File: config.mk
export PLATFORM = asap7
export DESIGN_NAME = piso_serializer
export DESIGN_NICKNAME = d
export VERILOG_FILES = /design/src/rtl/piso_pkg.sv /design/src/rtl/piso_bit_counter.sv /design/src/rtl/piso_serializer.sv
export SDC_FILE = /design/constraint.sdc
export NUM_CORES = 1
export LEC_CHECK = 0
export BUFFER_PORTS_ARGS = -buffer_cell BUFx3_ASAP7_75t_R
export CAP_MARGIN = 20
export CORE_MARGIN = 2
export CORE_UTILIZATION = 45
export CORNER = TC
export DETAILED_ROUTE_END_ITERATION = 6
export HOLD_SLACK_MARGIN = 12.0
export PLACE_DENSITY = 0.72
export SETUP_SLACK_MARGIN = 5.0
export SYNTH_ARGS = -nofsm -noshare
export SYNTH_HDL_FRONTEND = slang
export SYNTH_SLANG_ARGS = --single-unit
File: constraint.sdc
# times in ps, capacitances in fF
create_clock -name clk -period 200 [get_ports clk]
set_input_delay 30 -clock clk [delete_from_list [all_inputs] [get_ports clk]]
set_output_delay 30 -clock clk [all_outputs]
set_load 0.5 [all_outputs]
File: src/rtl/piso_pkg.sv
// Shared types and constants for the PISO serializer family.
package piso_pkg;

  typedef enum logic [0:0] {
    IDLE  = 1'b0,
    SHIFT = 1'b1
  } piso_state_t;

  localparam logic MSB_FIRST = 1'b0;
  localparam logic LSB_FIRST = 1'b1;

endpackage

File: src/rtl/piso_bit_counter.sv
// Bit-position counter with load-clear, enable and a terminal flag at WIDTH-1.
module piso_bit_counter #(
  parameter int WIDTH = 4,
  parameter int CNT_W = $clog2(WIDTH)
) (
  input  logic             clk,
  input  logic             clear_n,
  input  logic             clr,
  input  logic             en,
  output logic [CNT_W-1:0] count,
  output logic             terminal
);

  always_ff @(posedge clk or negedge clear_n) begin
    if (!clear_n) begin
      count <= '0;
    end else if (clr) begin
      count <= '0;
    end else if (en) begin
      count <= count + CNT_W'(1);
    end
  end

  assign terminal = (count == CNT_W'(WIDTH - 1));

endmodule

File: src/rtl/piso_serializer.sv
// Parallel-in/serial-out serializer with valid/ready load, per-word bit order and stall.
module piso_serializer
  import piso_pkg::*;
#(
  parameter int WIDTH = 4
) (
  input  logic             clk,
  input  logic             clear_n,
  input  logic [WIDTH-1:0] p_in,
  input  logic             load_valid,
  output logic             load_ready,
  input  logic             lsb_first,
  input  logic             shift_en,
  output logic             s_out,
  output logic             s_valid,
  output logic             s_last,
  output logic             busy,
  output piso_state_t      state_dbg
);

  localparam int CNT_W = $clog2(WIDTH);

  // Load handshake: a word is taken on any rising edge where load_valid && load_ready;
  // load_ready is combinational and the producer must hold p_in until it is taken.

  piso_state_t      state_q, state_d;
  logic [WIDTH-1:0] sreg_q;
  logic             mode_q;
  logic             s_out_q;
  logic [CNT_W-1:0] count;
  logic             terminal;
  logic             accept;
  logic             advance;
  logic             drain;

  piso_bit_counter #(
    .WIDTH (WIDTH),
    .CNT_W (CNT_W)
  ) u_bit_counter (
    .clk      (clk),
    .clear_n  (clear_n),
    .clr      (accept || drain),
    .en       (advance),
    .count    (count),
    .terminal (terminal)
  );

  always_ff @(posedge clk or negedge clear_n) begin
    if (!clear_n) begin
      state_q <= IDLE;
    end else begin
      state_q <= state_d;
    end
  end

  always_comb begin
    state_d    = state_q;
    load_ready = 1'b0;
    advance    = 1'b0;
    drain      = 1'b0;
    unique case (state_q)
      IDLE: begin
        load_ready = 1'b1;
        if (load_valid) state_d = SHIFT;
      end
      SHIFT: begin
        if (shift_en) begin
          if (terminal) begin
            // Final bit leaving: either chain the next word or fall idle.
            load_ready = 1'b1;
            if (!load_valid) begin
              drain   = 1'b1;
              state_d = IDLE;
            end
          end else begin
            advance = 1'b1;
          end
        end
      end
      default: state_d = IDLE;
    endcase
  end

  assign accept = load_valid && load_ready;

  // s_out has its own flop, preloaded with the first bit so it appears the cycle after accept.
  always_ff @(posedge clk or negedge clear_n) begin
    if (!clear_n) begin
      sreg_q  <= '0;
      mode_q  <= MSB_FIRST;
      s_out_q <= 1'b0;
    end else if (accept) begin
      sreg_q  <= p_in;
      mode_q  <= lsb_first;
      s_out_q <= (lsb_first == LSB_FIRST) ? p_in[0] : p_in[WIDTH-1];
    end else if (advance) begin
      if (mode_q == LSB_FIRST) begin
        sreg_q  <= sreg_q >> 1;
        s_out_q <= sreg_q[1];
      end else begin
        sreg_q  <= sreg_q << 1;
        s_out_q <= sreg_q[WIDTH-2];
      end
    end else if (drain) begin
      sreg_q  <= '0;
      s_out_q <= 1'b0;
    end
  end

  assign s_out     = s_out_q;
  assign s_valid   = (state_q == SHIFT);
  assign s_last    = s_valid && terminal;
  assign busy      = s_valid;
  assign state_dbg = state_q;

endmodule

==> impl_metrics.py, run 1 <==
metrics = {
    "floorplan": {
        "rows": 15,
        "die_y_um": 8.38,
        "die_width_um": 8.38,
        "core-area_um2": 17.5,
        "io_pins": 15,
        "initial_core_util_pct": 49.3,
        "dieArea_um2": 70.2,
    },
    "worst_setup_path": {
        "cpMostUsedCell": "BUFx3",
        "reg2reg_to": "sreg_q[3]$_DFFE_PN0P_",
        "slowest_stage": "DFFASRHQNx1",
        "r2r-start": "busy$_DFF_PN0_",
        "startpoint_type": "register",
        "worstSetupStartpoint": "busy$_DFF_PN0_",
        "crit_cells": 5,
        "endpoint_kind": "output pin",
        "critPathBufInv": 4,
        "crit_path_max_incr_delay_ps": 63,
        "crit_arrival_ps": 195,
        "worst_r2r_path_depth": 5,
        "crit_family": "buffers and inverters",
        "cp_cell_sequence": "BUFx3, BUFx6f, OR3x1, INVx1, BUFx3",
        "cp_max_fo": 2,
        "path_class": "reg2out",
        "required_ps": 170,
        "reg2reg_slack_ps": -14,
        "endpoint": "s_last",
    },
    "worst_hold_path": {
        "hold_class": "in2reg",
        "hold_depth": 3,
    },
    "outcome": {
        "violations": "setup timing",
        "status": "complete, but fails checks",
    },
    "placement": {
        "port_buffers": 14,
        "place_congestion": 0.513,
        "dp_hpwl_um": 143,
        "dpl.cell_count": 123,
        "pre_cts_ws_ps": -6.31,
    },
    "cells_and_area": {
        "drive_above_1_share_pct": 52.8,
        "utilization_pct": 76.1,
        "nNetsFinal": 118,
        "layout_commonest_cell": "BUFx3",
        "mostFrequentLayoutCells": "23 x BUFx3, 9 x DFFASRHQNx1, 9 x TIEHIx1, 9 x BUFx6f",
        "diodes": 0,
        "instances_no_fill": 138,
        "area_growth_pct": 54.2,
    },
    "sta": {
        "setup_viol": 10,
        "rsz0062_at_grt": "true",
        "fin_ws_ps": -25.4,
        "tightest_slew_ps": 68.6,
        "holdWs_ps": 13.7,
        "slew_headroom_pct": 78.6,
        "finalClockSkew_ps": 3.18,
        "final.period_utilization_pct": 113,
        "finalHoldViolCount": 0,
        "max_freq_mhz": 4440,
        "min_period_ps": 225,
        "finalMaxSlewViolations": 0,
    },
    "detailed_routing": {
        "drc": 0,
        "ant_nets": 0,
        "vias_per_cell": 5.21,
        "wl_per_cell_um": 1.39,
        "drtPass1Iterations": 2,
        "vias": 719,
        "drt_iter0_markers": 16,
        "routed_wl_um": 192,
    },
    "logic_synthesis": {
        "synth_comb_area_leader": "compound AO/OA/AOI/OAI gates",
        "ys_warn_count": 1,
        "synth_simple_gate_area_share_pct": 23.5,
        "synth_area_per_cell_um2": 0.133,
        "ys_ff_latch": 9,
        "synth_fa_ha_area_share_pct": 0,
        "syn-instance-count": 65,
        "yosysSeqAreaShare_pct": 39.5,
        "synth_cell_type_count": 19,
        "synth_compound_area_share_pct": 25.3,
        "synth_area_um2": 8.63,
        "synth_xor_area_share_pct": 1.86,
    },
    "power": {
        "powerDensity_nw_per_um2": 26700,
        "vdd_drop_max_v": 0.00771,
        "p_leak_nw": 12.4,
    },
    "grt": {
        "grt_remaining_overflow": 0,
        "grt_util_all_layers_pct": 3.70,
        "grt_max_degree": 10,
        "grt_pass1_wl_um": 320,
        "grt_pass1_vias": 691,
    },
    "cts": {
        "clock_latency_ps": 39,
        "cts_tree": "built",
        "numCtsBuffers": 3,
        "clk_pin_slew_ps": 19,
        "ctsHtreeMaxLevel": 1,
        "clockBufferDepth": 2,
        "cts_num_sinks": 9,
        "cts_root_buf": "BUFx2",
    },
    "flow_run": {
        "max-cap-violations": 0,
    },
}
where the power goes:
| group | internal, mW | switching (mW) | total (mW) |
|---|---|---|---|
| Combinational | 0.127 | 0.0812 | 0.208 |
| Sequential | 0.0886 | 0.0197 | 0.108 |
| Clock | 0.0202 | 0.0186 | 0.0388 |
routing by layer:
layer  up-vias  wire length (um)  share of wire (%)  global-route usage, %
M1         290                 -                  -                      -
M2         378                65                 34                   7.10
M3          43                93                 48                   7.26
M4           8                24                 13                   2.01
M5           0                 9                4.7                   1.79
M6           0                 0                  0                      0
M7           -                 0                  0                      0
state kept, by name, indices dropped and copies added, names as in the netlist:
name / flops
sreg_q: 4
u_bit_counter.count: 2
busy: 1
mode_q: 1
s_out: 1
per-stage QoR:
stage | total power, mW | cell area (um^2) | setup TNS [ps]
6_report | 0.355 | 13.3 | -162
5_1_grt | 0.369 | 13.3 | -201
4_1_cts | 0.353 | 13.2 | -124
3_5_place_dp | 0.285 | 11.5 | -6.66
3_3_place_gp | 0.282 | 11.5 | -5.18
2_1_floorplan | 0.231 | 8.98 | -1.14
cells in the mapped netlist:
cell type | n | area share [%]
DFFASRHQNx1 | 9 | 40
OR3x1 | 4 | 4.1
OA21x2 | 6 | 7.1
AOI21x1 | 1 | 1.4
XOR2x2 | 1 | 1.9
NOR2x1 | 3 | 3.0
TIEHIx1 | 1 | 0.51
BUFx6f | 2 | 3.4
INVx2 | 1 | 0.68
AOI22x1 | 5 | 8.4
OAI21x1 | 1 | 1.4
BUFx2 | 2 | 1.7
OR5x2 | 1 | 1.5
INVx1 | 7 | 3.5
AND2x4 | 1 | 1.7
AO21x1 | 7 | 7.1
OR2x2 | 1 | 1.0
AND2x2 | 5 | 5.1
NAND2x1 | 7 | 7.1
layout make-up:
cell class	count	area, um^2
Fill cell	93	4.18
Inverter	8	0.394
Timing Repair Buffer	35	3.54
Tap cell	30	0.875
Multi-Input combinational cell	43	4.40
Tie cell	9	0.394
Sequential cell	9	3.41
Clock buffer	4	0.292
worst min-delay path by stage:
stage | to | slack [ps] | startpoint
6_report | sreg_q[2]$_DFFE_PN0P_ | 14 | p_in[2]
5_1_grt | sreg_q[0]$_DFFE_PN0P_ | 13 | p_in[0]
4_1_cts | sreg_q[1]$_DFFE_PN0P_ | 12 | p_in[1]
3_5_place_dp | u_bit_counter.count[1]$_DFFE_PN0P_ | 27 | clear_n
3_3_place_gp | u_bit_counter.count[1]$_DFFE_PN0P_ | 27 | clear_n
2_1_floorplan | busy$_DFF_PN0_ | 9 | clear_n
worst register-to-register path: stages (launching register included):
cell,delay [ps]
DFFASRHQNx1,63
BUFx3,26
BUFx3,18
OR5x2,54
AND2x2,23
AOI22x1,13
kinds of logic after synthesis:
logic type             count (synthesis)
flip-flops                             9
other                                  1
buffers and inverters                 12
XOR/XNOR                               1
AO/OA/AOI/OAI                         20
AND/OR/NAND/NOR                       22
timing repair:
action,in CTS,in global routing
gates cloned,0,0
endpoints found under the setup margin,9,11
endpoints found under the hold margin,10,0
resized for setup,11,0
pin swaps,3,2
hold buffers,3,0
setup buffers,7,1
No activity file was read; power rests on OpenSTA's default activity.
==> inputs of run 2 (changes only) <==
PLACE_DENSITY = 0.69   (was 0.72)
clock period = 246 ps   (was 200 ps; I/O delays follow)
==> run 2 against run 1 <==
Effect of this change: the flow now finishes without violations; register-to-register slack better by 41 ps; non-clock buffer count is 17 lower; clock skew is 0.87 ps lower; largest cell class unchanged; highest routed layer unchanged.
==> impl_metrics.py, run 2 (synthesis gave the netlist of run 1 again) <==
metrics = {
    "outcome": {
        "status": "complete, no violations",
    },
    "detailed_routing": {
        "wl_per_cell_um": 1.35,
        "vias_per_cell": 5.22,
        "routed_wl_um": 163,
        "wl_m3_um": 73,
        "drt_iter0_markers": 14,
        "vias": 632,
        "drc": 0,
        "drtPass1Iterations": 2,
        "m2_length_um": 56,
        "highest_layer": "M5",
        "wl_m4_um": 26,
        "ant_nets": 0,
    },
    "worst_setup_path": {
        "startpoint_type": "register",
        "slowest_stage": "DFFASRHQNx1",
        "worst_r2r_path_depth": 5,
        "cp_cell_sequence": "NOR2x1, AO21x1, BUFx3",
        "reg2reg_slack_ps": 27,
        "endpoint_kind": "output pin",
        "cp_max_fo": 5,
        "reg2reg_to": "mode_q$_DFFE_PN0P_",
        "crit_family": "flip-flops",
        "path_class": "reg2out",
        "r2r-start": "busy$_DFF_PN0_",
        "crit_path_max_incr_delay_ps": 77,
        "crit_arrival_ps": 194,
        "required_ps": 209,
        "critPathBufInv": 1,
    },
    "cells_and_area": {
        "diodes": 0,
        "layout_commonest_cell": "BUFx3",
        "multi_input_area_um2": 4.37,
        "reg.largest.list": "sreg_q (4), u_bit_counter.count (2)",
        "regArea_um2": 3.41,
        "fillCellCount": 113,
        "drive_above_1_share_pct": 41.8,
        "nNetsFinal": 101,
        "largest_reg_flops": 4,
        "mostFrequentLayoutCells": "16 x BUFx3, 9 x DFFASRHQNx1, 9 x TIEHIx1",
        "area_growth_pct": 30.4,
        "largest_register": "sreg_q",
    },
    "worst_hold_path": {
        "hold_depth": 3,
        "hold_path_end": "busy$_DFF_PN0_",
        "min_from": "load_valid",
        "hold_class": "in2reg",
    },
    "sta": {
        "rsz0062_at_grt": "false",
        "slew_headroom_pct": 77.5,
        "finalMaxSlewViolations": 0,
        "setup-tns-final_ps": 0,
        "min_period_ps": 230,
        "tightest_slew_ps": 72.1,
        "max_freq_mhz": 4340,
        "final.period_utilization_pct": 93.7,
        "finalHoldViolCount": 0,
        "finalClockSkew_ps": 2.31,
        "setup_viol": 0,
    },
    "floorplan": {
        "core-area_um2": 17.5,
        "die_y_um": 8.38,
        "initial_core_util_pct": 49.3,
        "rows": 15,
        "io_pins": 15,
        "dieArea_um2": 70.2,
        "die_width_um": 8.38,
    },
    "grt": {
        "grt_remaining_overflow": 0,
        "grt_pass1_vias": 604,
        "grt_util_all_layers_pct": 3.09,
        "grt_pass1_wl_um": 269,
        "grt_max_degree": 10,
    },
    "cts": {
        "cts_num_sinks": 9,
        "clockBufferDepth": 2,
        "clk_pin_slew_ps": 18,
        "cts_tree": "built",
        "ctsHtreeMaxLevel": 1,
        "cts_root_buf": "BUFx2",
        "clock_latency_ps": 39,
        "numCtsBuffers": 3,
    },
    "power": {
        "vdd_drop_max_v": 0.00547,
        "total_power_mw": 0.243,
        "p_leak_nw": 8.16,
        "powerDensity_nw_per_um2": 21500,
    },
    "placement": {
        "port_buffers": 14,
        "dp_hpwl_um": 136,
        "place_congestion": 0.515,
    },
    "flow_run": {
        "max-cap-violations": 0,
    },
}
==> run 2: metal layers <==
| layer | vias to the layer above | track usage (%) |
|---|---|---|
| M3 | 39 | 5.11 |
| M5 | 0 | 2.03 |
| M4 | 7 | 2.01 |
| M1 | 256 | - |
| M6 | 0 | 0 |
| M2 | 330 | 6.27 |
| M7 | - | 0 |
==> run 2: worst max-delay path by stage <==
stage,from,endpoint,slack (ps),cells after the start
global placement,u_bit_counter.count[1]$_DFFE_PN0P_,sreg_q[3]$_DFFE_PN0P_,32,4
floorplan,u_bit_counter.count[0]$_DFFE_PN0P_,sreg_q[3]$_DFFE_PN0P_,37,4
global route,u_bit_counter.count[0]$_DFFE_PN0P_,load_ready,10,3
detailed placement,u_bit_counter.count[1]$_DFFE_PN0P_,sreg_q[3]$_DFFE_PN0P_,31,4
CTS,busy$_DFF_PN0_,s_last,9,4
finish,u_bit_counter.count[0]$_DFFE_PN0P_,load_ready,16,3
==> run 2: area by class of cell <==
class	count	share of cell area (%)
Multi-Input combinational cell	43	38.9
Sequential cell	9	30.3
Timing Repair Buffer	18	13.7
Tap cell	30	7.77
Tie cell	9	3.50
Inverter	8	3.24
Clock buffer	4	2.59
==> run 2: power breakdown <==
group | switching [mW] | internal (mW)
clock | 0.0152 | 0.0164
combinational | 0.0507 | 0.0671
sequential | 0.0210 | 0.0721
==> run 2: worst register-to-register path: stages (launching register included) <==
cell and delay, ps:
DFFASRHQNx1 63, BUFx3 26, AND2x4 22, AO21x1 45
NAND2x1 21, OA21x2 24
==> run 2: repair_timing <==
item,4_1_cts,5_1_grt
hold buffers,2,0
setup buffers,0,1
setup endpoints to repair,0,1
gates resized for setup,0,0
endpoints found under the hold margin,9,0
==> run 2: metrics by stage <==
step                      hold slack, ps  setup slack, ps  util, %  cells  area, um^2
after floorplan                     15.7             36.8        -     73        8.98
after global placement              34.3             32.1     61.3    114        10.7
after detailed placement            34.4             30.9     61.3    114        10.7
after CTS                           16.0             9.40     63.8    120        11.2
after global routing                16.1             9.86     64.3    121        11.3
final                               16.1             15.6     64.3    121        11.3
==> inputs of run 3 (changes only) <==
HOLD_SLACK_MARGIN = unset   (was 12.0)
PLACE_DENSITY = 0.66   (was 0.69)
==> run 3 against run 2 <==
Effect of this change: cell count decreased by 0.83%; die area stayed put; clock skew decreased by 0.30 ps; combinational power is essentially flat; cell area decreased by 0.65%; total power decreased by 0.55%; core utilization is 0.42 points lower; critical endpoint unchanged.
==> impl_metrics.py, run 3 (synthesis gave the netlist of run 1 again) <==
metrics = {
    "placement": {
        "place_congestion": 0.513,
        "dp_hpwl_um": 131,
        "dpl_cell_area_um2": 10.7,
        "dpl.cell_count": 114,
        "port_buffers": 14,
    },
    "worst_setup_path": {
        "critPathBufInv": 1,
        "required_ps": 209,
        "slowest_stage": "DFFASRHQNx1",
        "cp_max_fo": 5,
        "cp_cell_sequence": "NOR2x1, AO21x1, BUFx3",
        "crit_family": "flip-flops",
        "path_class": "reg2out",
        "crit_arrival_ps": 192,
        "startpoint_type": "register",
        "endpoint_kind": "output pin",
        "crit_path_max_incr_delay_ps": 77,
    },
    "sta": {
        "setup-tns-final_ps": 0,
        "final.period_utilization_pct": 93.2,
        "max_freq_mhz": 4360,
        "finalMaxSlewViolations": 0,
        "finalHoldViolCount": 0,
        "rsz0062_at_grt": "false",
        "setup_viol": 0,
        "finalClockSkew_ps": 2.01,
        "slew_headroom_pct": 78.2,
        "tightest_slew_ps": 69.7,
        "min_period_ps": 229,
    },
    "power": {
        "combPwrFrac_pct": 48.6,
        "powerDensity_nw_per_um2": 21600,
        "switching_share_pct": 35.6,
        "clkPwrFrac_pct": 12.9,
        "pwr-share-seq_pct": 38.5,
        "internal_power_mw": 0.155,
        "vdd_drop_max_v": 0.00522,
        "p_leak_nw": 8.09,
        "p_sw_mw": 0.0858,
        "total_power_mw": 0.241,
    },
    "floorplan": {
        "die_width_um": 8.38,
        "dieArea_um2": 70.2,
        "rows": 15,
        "die_y_um": 8.38,
        "io_pins": 15,
        "initial_core_util_pct": 49.3,
        "core-area_um2": 17.5,
    },
    "cts": {
        "ctsHtreeMaxLevel": 1,
        "clockBufferDepth": 2,
        "cts_resized": 0,
        "numCtsBuffers": 3,
        "cts_tree": "built",
        "clock_latency_ps": 38,
        "clk_pin_slew_ps": 17,
        "cts_num_sinks": 9,
        "cts_root_buf": "BUFx2",
    },
    "cells_and_area": {
        "instances_no_fill": 120,
        "fin_area_um2": 11.2,
        "nNetsFinal": 100,
        "diodes": 0,
        "drive_above_1_share_pct": 41.1,
        "layout_commonest_cell": "BUFx3",
        "reg.largest.list": "sreg_q (4), u_bit_counter.count (2)",
        "largest_reg_flops": 4,
        "largest_register": "sreg_q",
        "mostFrequentLayoutCells": "16 x BUFx3, 9 x DFFASRHQNx1, 9 x TIEHIx1",
        "area_growth_pct": 29.6,
    },
    "grt": {
        "grt_util_all_layers_pct": 3.01,
        "grt_pass1_vias": 564,
        "grt_max_degree": 10,
        "grt_remaining_overflow": 0,
        "grt_pass1_wl_um": 262,
    },
    "flow_run": {
        "max-cap-violations": 0,
    },
    "detailed_routing": {
        "vias_per_cell": 5.07,
        "drtPass1Iterations": 2,
        "drt_iter0_markers": 18,
        "routed_wl_um": 159,
        "wl_per_cell_um": 1.33,
        "drc": 0,
        "ant_nets": 0,
        "vias": 608,
    },
    "outcome": {
        "status": "complete, no violations",
    },
    "worst_hold_path": {
        "hold_class": "in2async",
    },
}
run 3: timing repair:
action | in CTS | in global routing
endpoints found under the hold margin | 9 | 0
setup buffers | 0 | 1
endpoints found under the setup margin | 0 | 1
hold buffers | 1 | 0
run 3: path summary, 6_finish.rpt:
kind                                                    start                                 end  slack (ps)  cells after the start
max in group asynchronous                             clear_n                  mode_q$_DFFE_PN0P_         226                      2
min                                                   clear_n  u_bit_counter.count[1]$_DFFE_PN0P_           5                      2
min in group clk                                   load_valid                      busy$_DFF_PN0_          17                      3
max reg2reg                                    busy$_DFF_PN0_                  mode_q$_DFFE_PN0P_          29                      5
min reg2reg                             sreg_q[0]$_DFFE_PN0P_               sreg_q[0]$_DFFE_PN0P_          55                      1
max                        u_bit_counter.count[0]$_DFFE_PN0P_                          load_ready          17                      3
run 3: final cells by class:
cell class | count | area, um^2
clock buffers | 4 | 0.292
fillers | 108 | 6.31
inverters | 8 | 0.365
multi-input cells | 43 | 4.37
flip-flops and latches | 9 | 3.41
well taps | 30 | 0.875
tie cells | 9 | 0.394
repair buffers | 17 | 1.47
run 3: layer usage:
metal / up-vias / part of all wire [%] / track usage [%] / routed length [um]
M7: - / 0 / 0 / 0
M6: 0 / 0 / 0 / 0
M5: 0 / 3.1 / 1.26 / 5
M4: 4 / 17 / 2.84 / 27
M3: 34 / 43 / 4.97 / 69
M2: 316 / 36 / 5.95 / 57
M1: 254 / - / - / -
run 3: per-stage QoR:
stage	util (%)	worst slack, ps	hold slack, ps
after CTS	63.4	9.89	5.29
after floorplan	-	36.8	15.7
after detailed placement	61.3	31.6	34.4
after global routing	63.9	9.23	3.72
after global placement	61.3	31.9	34.3
final	63.9	16.8	5.18
run 3: power by group through the flow:
| stage | logic, mW | clock network, mW | registers [mW] |
|---|---|---|---|
| 2_1_floorplan | 0.0968 | 0 | 0.0914 |
| 3_3_place_gp | 0.116 | 0 | 0.0945 |
| 3_5_place_dp | 0.115 | 0 | 0.0945 |
| 4_1_cts | 0.116 | 0.0317 | 0.0937 |
| 5_1_grt | 0.123 | 0.0337 | 0.0945 |
| 6_report | 0.117 | 0.0311 | 0.0928 |
